--- src/rtl/freq_sort_if.sv ---
// freq_sort_if: valid/ready stream of (symbol, count) pairs from the sorter to the tree builder.
interface freq_sort_if #(parameter int SW = 4, parameter int CW = 8);
   logic          Out_valid;
   logic          Out_ready;
   logic [SW-1:0] Out_sym;
   logic [CW-1:0] Out_cnt;
   modport master (output Out_valid, Out_sym, Out_cnt, input Out_ready);
   modport slave  (input Out_valid, Out_sym, Out_cnt, output Out_ready);
endinterface

--- src/rtl/freq_sort.sv ---
// freq_sort: captures symbol counts, odd-even transposition sorts them (one round per cycle)
// and streams the nonzero (symbol, count) pairs in ascending, stable order.
module freq_sort #(
   parameter int NSYM = 10,
   parameter int CW   = 8,
   parameter int SW   = 4
) (
   input  logic               Clk_in,
   input  logic               nRst,
   input  logic               Start,
   input  logic [NSYM*CW-1:0] Num_in,
   output logic               Busy,
   output logic [SW-1:0]      Sym_cnt,
   output logic               Done,
   freq_sort_if.master        os
);
   localparam int RW = $clog2(NSYM);
   localparam logic [1:0] IDLE = 2'd0, SORT = 2'd1, EMIT = 2'd2, FIN = 2'd3;
   logic [1:0]    st_q, st_d;
   logic [CW-1:0] key_q [NSYM];
   logic [CW-1:0] key_d [NSYM];
   logic [SW-1:0] sym_q [NSYM];
   logic [SW-1:0] sym_d [NSYM];
   logic [RW-1:0] rnd_q, rnd_d;
   logic [SW-1:0] ptr_q, ptr_d, cnt_q, cnt_d, nz;
   assign Busy         = st_q != IDLE;
   assign Done         = st_q == FIN;
   assign Sym_cnt      = cnt_q;
   assign os.Out_valid = st_q == EMIT;
   assign os.Out_sym   = os.Out_valid ? sym_q[ptr_q] : '0;
   assign os.Out_cnt   = os.Out_valid ? key_q[ptr_q] : '0;
   always_comb begin
      st_d  = st_q;
      key_d = key_q;
      sym_d = sym_q;
      rnd_d = rnd_q;
      ptr_d = ptr_q;
      cnt_d = cnt_q;
      nz    = '0;
      for (int i = 0; i < NSYM; i++) nz = nz + SW'(|Num_in[CW*i +: CW]);
      if (st_q == IDLE) begin
         if (Start) begin
            for (int i = 0; i < NSYM; i++) begin
               key_d[i] = Num_in[CW*i +: CW];
               sym_d[i] = SW'(i);
            end
            cnt_d = nz;
            rnd_d = '0;
            st_d  = SORT;
         end
      end else if (st_q == SORT) begin
         // strict compare on disjoint adjacent pairs keeps equal counts in symbol order
         for (int j = 0; j < NSYM - 1; j++)
            if ((j % 2) == int'(rnd_q[0]) && key_q[j] > key_q[j+1]) begin
               key_d[j]   = key_q[j+1];
               key_d[j+1] = key_q[j];
               sym_d[j]   = sym_q[j+1];
               sym_d[j+1] = sym_q[j];
            end
         rnd_d = rnd_q + RW'(1);
         if (rnd_q == RW'(NSYM - 1)) begin
            ptr_d = SW'(NSYM) - cnt_q;
            st_d  = cnt_q == '0 ? FIN : EMIT;
         end
      end else if (st_q == EMIT) begin
         if (os.Out_ready) begin
            st_d  = ptr_q == SW'(NSYM - 1) ? FIN : EMIT;
            ptr_d = ptr_q == SW'(NSYM - 1) ? ptr_q : ptr_q + SW'(1);
         end
      end else begin
         st_d = IDLE;
      end
   end
   always_ff @(posedge Clk_in or negedge nRst) begin
      if (!nRst) begin
         st_q  <= IDLE;
         key_q <= '{default: '0};
         sym_q <= '{default: '0};
         rnd_q <= '0;
         ptr_q <= '0;
         cnt_q <= '0;
      end else begin
         st_q  <= st_d;
         key_q <= key_d;
         sym_q <= sym_d;
         rnd_q <= rnd_d;
         ptr_q <= ptr_d;
         cnt_q <= cnt_d;
      end
   end
endmodule

--- src/flat_wrapper.sv ---
// flat-port wrapper written by rule: the top's interface ports become plain ports
module freq_sort_flat 
#(
   parameter int NSYM = 10,
   parameter int CW   = 8,
   parameter int SW   = 4
)
  (Clk_in, nRst, Start, Num_in, Busy, Sym_cnt, Done, os_Out_valid, os_Out_sym, os_Out_cnt, os_Out_ready);
  freq_sort_if #(.SW(SW), .CW(CW)) os_i ();
  input  logic Clk_in;
  input  logic nRst;
  input  logic Start;
  input  logic [NSYM*CW-1:0] Num_in;
  output logic Busy;
  output logic [SW-1:0] Sym_cnt;
  output logic Done;
  output wire logic [$bits(os_i.Out_valid)-1:0] os_Out_valid;
  output wire logic [$bits(os_i.Out_sym)-1:0] os_Out_sym;
  output wire logic [$bits(os_i.Out_cnt)-1:0] os_Out_cnt;
  input wire logic [$bits(os_i.Out_ready)-1:0] os_Out_ready;
  assign os_Out_valid = os_i.Out_valid;
  assign os_Out_sym = os_i.Out_sym;
  assign os_Out_cnt = os_i.Out_cnt;
  assign os_i.Out_ready = os_Out_ready;
  freq_sort #(.NSYM(NSYM), .CW(CW), .SW(SW)) u_core (.Clk_in(Clk_in), .nRst(nRst), .Start(Start), .Num_in(Num_in), .Busy(Busy), .Sym_cnt(Sym_cnt), .Done(Done), .os(os_i));
endmodule
--- config.mk ---
export PLATFORM = ihp-sg13g2
export DESIGN_NAME = freq_sort_flat
export DESIGN_NICKNAME = d
export VERILOG_FILES = /design/src/rtl/freq_sort_if.sv /design/src/rtl/freq_sort.sv /design/src/flat_wrapper.sv
export SDC_FILE = /design/constraint.sdc
export NUM_CORES = 1
export LEC_CHECK = 0
export ABC_AREA = 0
export ABC_CLOCK_PERIOD_IN_PS = 1800
export BUFFER_PORTS_ARGS = -buffer_cell sg13g2_buf_2
export CAP_MARGIN = 40
export CORE_ASPECT_RATIO = 1.2
export CORE_MARGIN = 22
export CORE_UTILIZATION = 61
export DETAILED_ROUTE_END_ITERATION = 8
export HOLD_SLACK_MARGIN = 0.08
export MAX_ROUTING_LAYER = Metal4
export PLACE_DENSITY = 0.82
export SLEW_MARGIN = 20
export SYNTH_ARGS = -nofsm -noshare
export SYNTH_HDL_FRONTEND = slang
export SYNTH_SLANG_ARGS = --single-unit
--- constraint.sdc ---
create_clock -name Clk_in -period 1.8 [get_ports Clk_in]
set_input_delay 0.09 -clock Clk_in [delete_from_list [all_inputs] [get_ports Clk_in]]
set_output_delay 0.09 -clock Clk_in [all_outputs]
set_load 0.05 [all_outputs]
Word level (Yosys, flattened, before mapping)

Index checks and enable logic that the tools add are counted.

Bits in registers: 134
Input bits: 84
Output and inout port bits: 19
Logic and storage cells: 160

Add/sub/neg operators: 12
$lt $le $gt $ge: 10
Equal/unequal tests: 10
Multiplexer cells: 52
Bitwise operators: 3
Reduce and logical (&&, ||, !) cells: 49

Operator list:

| kind                  | count |
|---|---|
| $mux W80              | 3 |
| $mux W16              | 11 |
| $mux W40              | 3 |
| $mux W8               | 14 |
| $reduce_or A8 Y1      | 10 |
| $gt A8 B8 Y1          | 9 |
| $mux W4               | 11 |
| $reduce_and A3 Y1     | 11 |
| $add A4 B1 Y4         | 8 |
| $bmux W8 S4           | 1 |
| $reduce_bool A3 Y1    | 8 |
| $bmux W4 S4           | 1 |
| $mux W2               | 6 |
| $reduce_bool A2 Y1    | 6 |
| $logic_and A1 B1 Y1   | 9 |
| $add A4 B1 Y4 const B | 2 |
| $eq A4 B4 Y1 const B  | 2 |
| $ge A5 B5 Y1 const B  | 1 |
| $not A4 Y5            | 1 |
| $reduce_and A5 Y1     | 1 |
| $eq A2 B2 Y1 const B  | 2 |
| $logic_not A4 Y1      | 1 |
| $ne A2 B2 Y1 const B  | 2 |
| $ne A4 B4 Y1 const B  | 1 |
| 9 further kinds       | 12 |

Longest topological paths before layout

Gate-level depths: netlist (run 1).

Depth after elaboration: 15
Depth in mapped cells: 13
Depth with buffers taken out: 9

Least setup slack after synthesis (run 1)

Ideal clock, no wire load.

Kind: reg2reg
Start: register u_core.key_q[28] (netlist bit)
End: register u_core.key_q[28] (netlist bit)
Library setup time: 122 ps
Arrival time: 1481 ps
Data required time: 1678 ps
Path slack: 197 ps
Stages on the path, launching flop included: 13
Cells stage by stage: dfrbpq_1 buf_8 nand2b_2 o21ai_1 a221oi_1 a221oi_1 nand4_1 and2_1 buf_4 buf_4 a22oi_1 a21oi_1 mux2_1

Longest elaborated chain between the ends: 5
Elaborated cells between the ends (all ways): 9
Classes of those cells: order compare: 2; mux: 3; reduce/logical: 4

Ends and longest elaborated chain:

| what                   | RTL line        | RTL |
|---|---|---|
| start, declared        | freq_sort.sv:20 | `logic [CW-1:0] key_q [NSYM];` |
| start signal, assigned | freq_sort.sv:84 | `key_q <= key_d;` |
| $gt A8 B8 Y1           | freq_sort.sv:54 | `if ((j % 2) == int'(rnd_q[0]) && key_q[j] > key_q[j+1]) begin` |
| $logic_and A1 B1 Y1    | freq_sort.sv:54 |  |
| $mux W16               | freq_sort.sv:54 |  |
| $mux W80               | freq_sort.sv:51 | `end else if (st_q == SORT) begin` |
| $mux W80               | freq_sort.sv:41 | `if (st_q == IDLE) begin` |

Parallel ways exist; a longest one is shown, timed or not. The select of a mux whose other input is x is not followed.
A chain may end at the register's enable or synchronous reset.

Final worst setup path (run 1)

Start: input Num_in[78]
End: register u_core.cnt_q[2], in the netlist u_core.Sym_cnt[2]

Longest elaborated chain between the ends: 2

Ends and longest elaborated chain:

| what                 | RTL line           | RTL |
|---|---|---|
| start, declared      | flat_wrapper.sv:13 | `input logic [NSYM*CW-1:0] Num_in;` |
| $reduce_or A8 Y1     | freq_sort.sv:40    | `for (int i = 0; i < NSYM; i++) nz = nz + SW'(\|Num_in[CW*i +: CW]);` |
| $add A4 B1 Y4        | freq_sort.sv:40    |  |
| end signal, assigned | freq_sort.sv:88    | `cnt_q <= cnt_d;` |
| end, declared        | freq_sort.sv:25    | `logic [SW-1:0] ptr_q, ptr_d, cnt_q, cnt_d, nz;` |

Every way passes these cells.

==> flow_metrics.env, run 1 <==
export IMPL_holdCritPathClass="primary input to register"
export IMPL_synthFlopType="dfrbpq_1"
export IMPL_finalNonFillerCells=1650
export IMPL_ys_seq_area_frac=0.343
export IMPL_die_h_um=238
export IMPL_final_cycle_share=1.07
export IMPL_antenna_diode_count=0
export IMPL_setup_viol_count_final=2
export IMPL_clock_sink_count=134
export IMPL_seq_power_share=0.332
export IMPL_power_per_cell_area_mw_per_mm2=930
export IMPL_synth_distinct_cells=40
export IMPL_clock_latency_ns=0.37
export IMPL_violated_checks="max-fanout violations, negative setup slack"
export IMPL_dp_final_hpwl_um=39300
export IMPL_drt_total_wl_um=53700
export IMPL_grt_pass1_vias=11200
export IMPL_worst_pin_slew_ns=0.335
export IMPL_design_final_nets=1730
export IMPL_die_w_um=206
export IMPL_ys_ff_latch=134
export IMPL_initial_utilization=0.615
export IMPL_crit_arrival_ns=2.17
export IMPL_setup_tns_ns=-0.244
export IMPL_cts_root_buffer_cell="buf_8"
export IMPL_globalRoute_totalOverflow=0
export IMPL_timing_critical_path_to_type="register"
export IMPL_critical_path_required_ns=2.04
export IMPL_worstPathCellList="dlygate4sd3_1 -> buf_2 -> nor4_2 -> buf_2 -> buf_1 -> nand4_1 -> nand4_1 -> nand2_1 -> nor4_2 -> nand3_1 -> buf_1 -> and3_1 -> a221oi_1 -> nand3b_1"
export IMPL_switchingPower_mw=8.16
export IMPL_portBuffers=102
export IMPL_hold_path_depth=3
export IMPL_power_share_clock=0.172
export IMPL_critical_path_depth=14
export IMPL_timing_hold_violations_final=0
export IMPL_postSynthNetCount=1397
export IMPL_timing_max_transition_violations_final=0
export IMPL_route_detailed_wl_per_inst_um=32.5
export IMPL_tritoncts="done"
export IMPL_cts_root_to_sink_buffers=3
export IMPL_internal_power_mw=14.0
export IMPL_die_area_mm2=0.0489
export IMPL_drt_pre_antenna_iters=5
export IMPL_post_dp_cell_area_mm2=0.0205
export IMPL_synth_cells=1313
export IMPL_first_pass_grt_wire_length_um=79700
export IMPL_fin_worst_skew_ns=0.0113
export IMPL_power_share_switching=0.369
export IMPL_cts_made_buffers=49
export IMPL_cp_max_fo=3
export IMPL_gpl_final_weighted_congestion=0.684
export IMPL_placedCellCount=1484
export IMPL_worst_slack_ns=-0.129
export IMPL_synth_cell_area_mm2=0.0191
export IMPL_path_delay_family="simple AND/OR/NAND/NOR gates"
export IMPL_dr_total_vias=12200
export IMPL_yosysWarningCount=1
export IMPL_hold_worst_slack_ns=0.205
export IMPL_finish_instance_area_mm2=0.0238
export IMPL_grt_usage=0.194
export IMPL_crit_type="primary input to register"
export IMPL_vdd_ir_drop_max_mv=15.3
export IMPL_maxClockFrequency_ghz=0.518
export IMPL_max_cap_violations=0
export IMPL_crit_slowest_cell="dlygate4sd3_1"
export IMPL_layout_min_cycle_time_ns=1.93
export IMPL_num_rows=51
export IMPL_coreArea_mm2=0.0311
export IMPL_setup_repair_after_global_routing_missed_its_margin="true"
export IMPL_final_layout_size_suffix_gt1_frac=0.155
export IMPL_pin_count=103
export IMPL_routed_via_density=7.41
export IMPL_part_of_the_total_power_dissipated_in_combinational_logic=0.496
export IMPL_well_tap_count=0
export IMPL_synth_avg_cell_area_um2=14.6
export IMPL_cellLeakagePower_nw=664
export IMPL_outcome="complete, but fails checks"
export IMPL_critical_path_buf_inv_count=5
export IMPL_timing_slew_headroom=0.867
export IMPL_drv_fanout=1
export IMPL_drt_first_iter_violations=1133
export IMPL_detail_route_drc_violations=0
export IMPL_clk_transition_reported_paths_ns=0.03
export IMPL_worst_case_setup_slack_after_placement_ns=-0.0503
export IMPL_route_antenna_remaining_nets=0
export IMPL_syn_to_final_growth_pct=24.5
export IMPL_worst_r2r_path_depth=11
export IMPL_post_route_util=0.766
export IMPL_htreeDepth=5
export IMPL_startpoint_type_of_the_worst_setup_path="primary input"
export IMPL_critical_path_max_stage_delay_ns=0.36
export IMPL_total_power_mw=22.1
export IMPL_antenna_found_initial=0
export IMPL_grt_start_max_net_pins=17
## routing by layer
metal	GRT usage	wire (um)
Metal3	0.190	20700
Metal5	-	0
Metal4	0.0275	7610
Metal2	0.364	25400
## sequential cells by signal (all words and copies together), names as in the netlist
register	count
u_core.rnd_q	4
u_core.ptr_q	4
u_core.sym_q	40
u_core.Sym_cnt	4
u_core.key_q	80
u_core.st_q	2
## area by class of cell
cell class,instances,area [um2]
fillers,1226,7280
clock buffers,49,1500
inverters,63,377
multi-input cells,970,11100
flip-flops and latches,134,6590
repair buffers,428,4240
clock inverters,6,32.7
## power by group through the flow
stage                     Clock, mW  Combinational (mW)  Sequential, mW
final                          3.80                11.0            7.35
after global routing           3.92                11.8            7.48
after CTS                      3.77                10.4            7.27
after detailed placement          0                10.2            7.28
after global placement            0                9.87            7.26
after floorplan                   0                8.24            6.50
## path summary, 6_finish.rpt
path                                   from           endpoint  slack [ns]
max in group asynchronous              nRst   u_core.key_q[74]        0.79
min in group asynchronous              nRst   u_core.key_q[41]        0.35
max                              Num_in[78]  u_core.Sym_cnt[2]       -0.13
max reg2reg                u_core.key_q[28]   u_core.key_q[34]        0.05
min reg2reg                 u_core.rnd_q[3]    u_core.rnd_q[3]        0.30
min                               Num_in[1]   u_core.key_q[73]        0.20
## cells in the mapped netlist (27+ instances only)
master / count / share of area
buf_1: 92 / 0.035
nor3_1: 35 / 0.017
inv_1: 61 / 0.017
a22oi_1: 77 / 0.044
o21ai_1: 95 / 0.045
buf_2: 42 / 0.020
nand2b_1: 41 / 0.019
a21oi_1: 106 / 0.050
dfrbpq_1: 134 / 0.34
nor2_1: 138 / 0.052
nand2_1: 80 / 0.030
nand3_1: 33 / 0.016
and2_1: 27 / 0.013
mux2_1: 87 / 0.083
a221oi_1: 61 / 0.046
## logic make-up (layout without fill, tap and decap cells)
kind of cell	after synthesis	after routing	synth area share
muxes	111	111	0.130
AOI/OAI and AO/OA	368	368	0.205
and+or+nand+nor	468	468	0.219
xor gates and xnor gates	23	23	0.0175
DFF	134	134	0.343
buffers and inverters	209	546	0.0845
## what timing repair did
action	CTS	global route
hold buffers	84	0
setup buffers	0	33
pin swaps	0	38
setup endpoints to repair	36	115
gates resized for setup	4	52
hold endpoints to repair	85	0
## worst reg2reg max path, delay by kind of cell (launching register included)
family | cells | stage delay (ns)
compound gates | 6 | 0.65
flops | 1 | 0.17
buf+inv | 2 | 0.33
simple gates | 3 | 0.46
## placed cells by master (no fill, tap or decap), drive strengths merged, types with 30 or more instances in the layout
| cell | instances |
|---|---|
| a21oi | 109 |
| a221oi | 61 |
| a22oi | 77 |
| buf | 393 |
| dfrbpq | 134 |
| dlygate4sd3 | 82 |
| inv | 69 |
| mux2 | 87 |
| nand2 | 84 |
| nand2b | 42 |
| nand3 | 33 |
| nor2 | 139 |
| nor3 | 35 |
| nor4 | 30 |
| o21ai | 95 |
Power figures use the tool's default switching activity.
==> run 2: changes to the inputs <==
--- a/config.mk
+++ b/config.mk
@@ -5,7 +5,7 @@
 export SDC_FILE = /design/constraint.sdc
 export NUM_CORES = 1
 export LEC_CHECK = 0
-export ABC_AREA = 0
+export ABC_AREA = 1
 export ABC_CLOCK_PERIOD_IN_PS = 1800
 export BUFFER_PORTS_ARGS = -buffer_cell sg13g2_buf_2
 export CAP_MARGIN = 40
@@ -15,7 +15,7 @@
 export DETAILED_ROUTE_END_ITERATION = 8
 export HOLD_SLACK_MARGIN = 0.08
 export MAX_ROUTING_LAYER = Metal4
-export PLACE_DENSITY = 0.82
+export PLACE_DENSITY = 0.83
 export SLEW_MARGIN = 20
 export SYNTH_ARGS = -nofsm -noshare
 export SYNTH_HDL_FRONTEND = slang
==> flow_metrics.env, run 2 <==
export IMPL_final_common_cell="nand2_1"
export IMPL_portBuffers=102
export IMPL_globalRoute_totalOverflow=0
export IMPL_cellLeakagePower_nw=564
export IMPL_syn_to_final_growth_pct=28.8
export IMPL_timing_slew_headroom=0.791
export IMPL_antenna_diode_count=0
export IMPL_fillers=1184
export IMPL_final_layout_size_suffix_gt1_frac=0.167
export IMPL_synthDominantCellAreaShare=0.373
export IMPL_drt_first_iter_violations=1231
export IMPL_synth_largest_area_cell="dfrbpq_1"
export IMPL_hold_worst_slack_ns=0.149
export IMPL_cts_root_buffer_cell="buf_8"
export IMPL_critical_path_most_common_cell="o21ai_1"
export IMPL_tritoncts="done"
export IMPL_num_rows=49
export IMPL_synth_avg_cell_area_um2=12.2
export IMPL_ys_ff_latch=134
export IMPL_clock_sink_count=134
export IMPL_cp_max_fo=4
export IMPL_crit_arrival_ns=1.99
export IMPL_crit_start="u_core.key_q[57]"
export IMPL_first_pass_grt_wire_length_um=75400
export IMPL_setup_repair_after_global_routing_missed_its_margin="true"
export IMPL_worst_pin_slew_ns=0.525
export IMPL_die_area_mm2=0.0458
export IMPL_cts_root_to_sink_buffers=3
export IMPL_initial_utilization=0.613
export IMPL_crit_slowest_cell="a221oi_1"
export IMPL_gpl_final_weighted_congestion=0.717
export IMPL_reg2reg_setup_slack_ns=0.05
export IMPL_coreArea_mm2=0.0287
export IMPL_setup_viol_count_final=0
export IMPL_timing_hold_violations_final=0
export IMPL_timing_critical_path_to_type="register"
export IMPL_detail_route_drc_violations=0
export IMPL_clock_latency_ns=0.37
export IMPL_grt_usage=0.198
export IMPL_antenna_found_initial=0
export IMPL_power_per_cell_area_mw_per_mm2=919
export IMPL_maxClockFrequency_ghz=0.570
export IMPL_dr_total_vias=12200
export IMPL_regToRegStartpoint="u_core.key_q[57]"
export IMPL_critical_path_max_stage_delay_ns=0.22
export IMPL_cts_made_buffers=49
export IMPL_worst_r2r_path_depth=15
export IMPL_worstPathCellList="inv_1 -> nor2_2 -> nor3_2 -> nor2_1 -> o21ai_1 -> a21oi_2 -> or4_1 -> a221oi_1 -> buf_2 -> buf_1 -> buf_2 -> a22oi_1 -> o21ai_1 -> nand2_1 -> o21ai_1"
export IMPL_synth_distinct_cells=30
export IMPL_fin_worst_skew_ns=0.00957
export IMPL_clk_transition_reported_paths_ns=0.03
export IMPL_yosysWarningCount=1
export IMPL_well_tap_count=0
export IMPL_critical_path_buf_inv_count=4
export IMPL_max_cap_violations=0
export IMPL_setup_tns_ns=0
export IMPL_synth_cell_area_mm2=0.0176
export IMPL_synth_top_cells_by_area="dfrbpq_1 37%, o21ai_1 11%, nand2_1 9.8%"
export IMPL_drt_pre_antenna_iters=5
export IMPL_holdCritPathClass="primary input to async pin"
export IMPL_die_h_um=230
export IMPL_routed_via_density=6.86
export IMPL_route_detailed_wl_per_inst_um=28.4
export IMPL_drv_fanout=1
export IMPL_layout_min_cycle_time_ns=1.75
export IMPL_synth_cells=1445
export IMPL_route_antenna_remaining_nets=0
export IMPL_final_cycle_share=0.975
export IMPL_highest_count_cells_in_the_layout_ignoring_fill_and_taps="229 x nand2_1, 213 x o21ai_1, 156 x buf_1"
export IMPL_multiInputGateArea_mm2=0.00945
export IMPL_synth_most_common_cell="nand2_1"
export IMPL_timing_max_transition_violations_final=0
export IMPL_grt_pass1_vias=10900
export IMPL_htreeDepth=5
export IMPL_drt_total_wl_um=50700
export IMPL_vdd_ir_drop_max_mv=27.1
export IMPL_synthFlopType="dfrbpq_1"
export IMPL_dp_final_hpwl_um=36000
export IMPL_path_delay_family="compound AO/OA/AOI/OAI gates"
export IMPL_seqCellArea_mm2=0.00658
export IMPL_violated_checks="max-fanout violations"
export IMPL_timing_rr_end="u_core.key_q[61]"
export IMPL_die_w_um=199
export IMPL_max_flop_register="u_core.key_q"
export IMPL_synthTopCellsByCount="239 x nand2_1, 213 x o21ai_1, 150 x inv_1, 134 x dfrbpq_1, 133 x a21oi_1"
export IMPL_ys_seq_area_frac=0.373
export IMPL_outcome="complete, but fails checks"
export IMPL_pin_count=103
export IMPL_crit_type="register to register"
export IMPL_max_reg_flops=80
export IMPL_critical_path_required_ns=2.03
export IMPL_reg_top3="u_core.key_q (80), u_core.sym_q (40)"
export IMPL_grt_start_max_net_pins=17
export IMPL_postSynthNetCount=1529
export IMPL_design_final_nets=1863
export IMPL_startpoint_type_of_the_worst_setup_path="register"
-- run 2: metal layers --
metal	routed length [um]	global-route usage	up-vias
Metal1	-	-	5702
Metal2	24500	0.396	5481
Metal3	19200	0.186	1054
Metal4	7000	0.0156	0
Metal5	0	-	-
-- run 2: report_power, final --
part	switching (mW)	internal (mW)
registers	0.956	6.06
clock network	1.14	2.64
logic	6.32	3.74
-- run 2: final cells by class --
class / instances / area share
Multi-Input combinational cell: 1038 / 0.416
Sequential cell: 134 / 0.290
Timing Repair Buffer: 401 / 0.187
Clock buffer: 49 / 0.0663
Inverter: 155 / 0.0386
Clock inverter: 6 / 0.00144
-- run 2: stage by stage --
stage / std cells / setup WS [ns] / utilization / area [um2] / total power [mW]
after floorplan: 1445 / 0.218 / - / 17600 / 12.8
after global placement: 1629 / 0.0623 / 0.670 / 19200 / 15.5
after detailed placement: 1629 / -0.0736 / 0.670 / 19200 / 15.8
after CTS: 1769 / 0.00883 / 0.772 / 22200 / 19.8
after global routing: 1783 / -0.0566 / 0.790 / 22700 / 22.0
final: 1783 / 0.0459 / 0.790 / 22700 / 20.9
-- run 2: worst max-delay path by stage --
stage,to,cells after the start,slack [ns]
2_1_floorplan,u_core.key_q[48],16,0.22
3_3_place_gp,u_core.Sym_cnt[2],21,0.06
3_5_place_dp,u_core.Sym_cnt[2],22,-0.07
4_1_cts,u_core.Sym_cnt[2],20,0.009
5_1_grt,u_core.Sym_cnt[2],16,-0.06
6_report,u_core.key_q[61],15,0.05
-- run 2: cell families (layout without fill, tap and decap cells) --
| kind of cell | after synthesis | in the layout | synth area share |
|---|---|---|---|
| xor+xnor | 6 | 6 | 0.00495 |
| compound gates | 472 | 472 | 0.261 |
| flops | 134 | 134 | 0.373 |
| simple gates | 560 | 560 | 0.260 |
| buf+inv | 273 | 611 | 0.101 |
-- run 2: worst register-to-register path: cells and delay by family (launching register included) --
kind | cells | stage delay (ns)
DFF | 1 | 0.19
and+or+nand+nor | 5 | 0.43
buffers and inverters | 4 | 0.37
AOI/OAI and AO/OA | 6 | 0.61
-- run 2: timing repair --
action | CTS | global route
gates cloned | 0 | 0
endpoints found under the setup margin | 23 | 114
endpoints found under the hold margin | 82 | 0
hold buffers | 83 | 0
resized for setup | 9 | 106
pin swaps | 1 | 32
setup buffers | 2 | 22
==> run 3: changes to the inputs <==
--- a/config.mk
+++ b/config.mk
@@ -6,16 +6,18 @@
 export NUM_CORES = 1
 export LEC_CHECK = 0
 export ABC_AREA = 1
-export ABC_CLOCK_PERIOD_IN_PS = 1800
+export ABC_CLOCK_PERIOD_IN_PS = 2000
 export BUFFER_PORTS_ARGS = -buffer_cell sg13g2_buf_2
 export CAP_MARGIN = 40
-export CORE_ASPECT_RATIO = 1.2
+export CELL_PAD_IN_SITES_DETAIL_PLACEMENT = 0
+export CELL_PAD_IN_SITES_GLOBAL_PLACEMENT = 1
+export CORE_ASPECT_RATIO = 0.6
 export CORE_MARGIN = 22
-export CORE_UTILIZATION = 61
+export CORE_UTILIZATION = 46
 export DETAILED_ROUTE_END_ITERATION = 8
 export HOLD_SLACK_MARGIN = 0.08
 export MAX_ROUTING_LAYER = Metal4
-export PLACE_DENSITY = 0.83
+export PLACE_DENSITY_LB_ADDON = 0.1
 export SLEW_MARGIN = 20
 export SYNTH_ARGS = -nofsm -noshare
 export SYNTH_HDL_FRONTEND = slang
==> constraint.sdc (replaced) <==
create_clock -name Clk_in -period 2 [get_ports Clk_in]
set_input_delay 0.1 -clock Clk_in [delete_from_list [all_inputs] [get_ports Clk_in]]
set_output_delay 0.1 -clock Clk_in [all_outputs]
set_load 0.05 [all_outputs]
==> flow_metrics.env, run 3 (synthesis results as in run 2) <==
export IMPL_outcome="complete, but fails checks"
export IMPL_violated_checks="max-fanout violations"
export IMPL_crit_slowest_cell="dlygate4sd3_1"
export IMPL_first_pass_grt_wire_length_um=81300
export IMPL_worstPathCellList="dlygate4sd3_1 -> buf_2 -> nor2_2 -> and2_1 -> nand2_2 -> inv_1 -> nand3_1 -> nand3_1 -> nand3b_1 -> nand3_1 -> nand3b_1 -> nand2_2 -> nand2_2 -> inv_2 -> nor2_2 -> xor2_1 -> o21ai_1 -> nand2_2 -> nand3_1 -> nand2_1"
export IMPL_design_final_nets=1833
export IMPL_antenna_found_initial=0
export IMPL_drt_total_wl_um=54100
export IMPL_antenna_diode_count=0
export IMPL_power_per_cell_area_mw_per_mm2=842
export IMPL_placedCellCount=1626
export IMPL_hold_path_depth=5
export IMPL_finalNonFillerCells=1753
export IMPL_die_w_um=297
export IMPL_max_flop_register="u_core.key_q"
export IMPL_routed_via_density=6.41
export IMPL_timing_critical_path_to_type="register"
export IMPL_holdCritPathClass="primary input to register"
export IMPL_layout_min_cycle_time_ns=1.93
export IMPL_path_delay_family="simple AND/OR/NAND/NOR gates"
export IMPL_initial_utilization=0.473
export IMPL_highest_count_cells_in_the_layout_ignoring_fill_and_taps="232 x nand2_1, 213 x o21ai_1, 162 x buf_1"
export IMPL_dp_final_hpwl_um=42800
export IMPL_post_dp_cell_area_mm2=0.0192
export IMPL_timing_hold_worst_endpoint="u_core.key_q[16]"
export IMPL_cp_max_fo=3
export IMPL_vdd_ir_drop_max_mv=29.2
export IMPL_timing_slew_headroom=0.803
export IMPL_cellLeakagePower_nw=1070
export IMPL_maxClockFrequency_ghz=0.518
export IMPL_timing_hold_violations_final=0
export IMPL_final_cycle_share=0.965
export IMPL_crit_arrival_ns=2.19
export IMPL_holdCritStartpoint="Num_in[56]"
export IMPL_dr_total_vias=11200
export IMPL_grt_usage=0.168
export IMPL_cts_root_to_sink_buffers=3
export IMPL_reg2reg_setup_slack_ns=0.12
export IMPL_grt_pass1_vias=11700
export IMPL_drv_fanout=1
export IMPL_critical_path_max_stage_delay_ns=0.37
export IMPL_route_antenna_remaining_nets=0
export IMPL_tritoncts="done"
export IMPL_route_detailed_wl_per_inst_um=30.9
export IMPL_setup_viol_count_final=0
export IMPL_cts_root_buffer_cell="buf_8"
export IMPL_timing_rr_end="u_core.key_q[18]"
export IMPL_pin_count=103
export IMPL_total_power_mw=18.6
export IMPL_critical_path_depth=20
export IMPL_timing_max_transition_violations_final=0
export IMPL_worst_r2r_path_depth=16
export IMPL_regToRegStartpoint="u_core.key_q[8]"
export IMPL_htreeDepth=5
export IMPL_well_tap_count=0
export IMPL_clock_latency_ns=0.38
export IMPL_grt_start_max_net_pins=17
export IMPL_detail_route_drc_violations=0
export IMPL_final_layout_size_suffix_gt1_frac=0.132
export IMPL_syn_to_final_growth_pct=25.4
export IMPL_coreArea_mm2=0.0372
export IMPL_crit_start="Num_in[72]"
export IMPL_fin_worst_skew_ns=0.00796
export IMPL_max_cap_violations=0
export IMPL_critical_path_buf_inv_count=4
export IMPL_clk_transition_reported_paths_ns=0.03
export IMPL_cts_made_buffers=49
export IMPL_drt_first_iter_violations=704
export IMPL_startpoint_type_of_the_worst_setup_path="primary input"
export IMPL_max_reg_flops=80
export IMPL_gpl_final_weighted_congestion=0.684
export IMPL_reg_top3="u_core.key_q (80), u_core.sym_q (40)"
export IMPL_die_area_mm2=0.0580
export IMPL_final_common_cell="nand2_1"
export IMPL_drt_pre_antenna_iters=5
export IMPL_worst_pin_slew_ns=0.494
export IMPL_clock_sink_count=134
export IMPL_critical_path_required_ns=2.26
export IMPL_finish_instance_area_mm2=0.0221
export IMPL_portBuffers=102
export IMPL_die_h_um=196
export IMPL_crit_type="primary input to register"
export IMPL_globalRoute_totalOverflow=0
export IMPL_num_rows=39
==> run 3: layer usage <==
layer / wire length [um] / up-vias / GRT usage
Metal5: 0 / - / -
Metal4: 1350 / 0 / 0.00200
Metal3: 29900 / 239 / 0.247
Metal2: 22800 / 5358 / 0.234
Metal1: - / 5643 / -
==> run 3: per-stage QoR <==
stage | utilization | hold slack, ns | setup slack (ns) | TNS [ns]
detailed placement | 0.516 | 0.271 | 0.0427 | 0
finish | 0.593 | 0.0889 | 0.0705 | 0
CTS | 0.593 | 0.0808 | 0.0231 | 0
global route | 0.593 | 0.0841 | -0.00766 | -0.00930
global placement | 0.516 | 0.260 | 0.111 | 0
floorplan | - | 0.197 | 0.418 | 0
==> run 3: worst max path at each step <==
stage,to,slack [ns]
2_1_floorplan,u_core.key_q[48],0.42
4_1_cts,os_Out_cnt[1],0.02
3_5_place_dp,u_core.Sym_cnt[2],0.04
5_1_grt,u_core.Sym_cnt[2],-0.008
6_report,u_core.Sym_cnt[2],0.07
3_3_place_gp,u_core.Sym_cnt[2],0.11
==> run 3: report_power, final <==
group | internal, mW | switching, mW | total [mW]
logic | 3.01 | 5.80 | 8.81
clock network | 2.38 | 1.07 | 3.45
registers | 5.44 | 0.887 | 6.33
total | 10.8 | 7.76 | 18.6
==> run 3: layout make-up <==
| type | count | area, um2 |
|---|---|---|
| repair buffers | 371 | 3800 |
| clock buffers | 49 | 1500 |
| multi-input cells | 1038 | 9330 |
| flip-flops and latches | 134 | 6560 |
| inverters | 155 | 860 |
| fillers | 2133 | 15100 |
| clock inverters | 6 | 32.7 |
==> run 3: worst reg2reg max path, stage by stage (launching register included) <==
cell	delay [ns]
dfrbpq_1	0.19
inv_1	0.11
nand2_1	0.07
o21ai_1	0.05
a21oi_1	0.11
nor3_1	0.21
o21ai_1	0.12
nand2_1	0.07
a22oi_1	0.06
nand2b_1	0.11
inv_1	0.07
buf_4	0.12
buf_2	0.14
a22oi_1	0.12
o21ai_1	0.06
nand2_1	0.08
o21ai_1	0.06
==> run 3: repair_timing <==
item                                   in CTS  in global routing
hold buffers                               81                  0
setup endpoints to repair                   5                 41
pin swaps                                   0                 25
resized for setup                           3                 33
endpoints found under the hold margin      80                  0
setup buffers                               0                  6
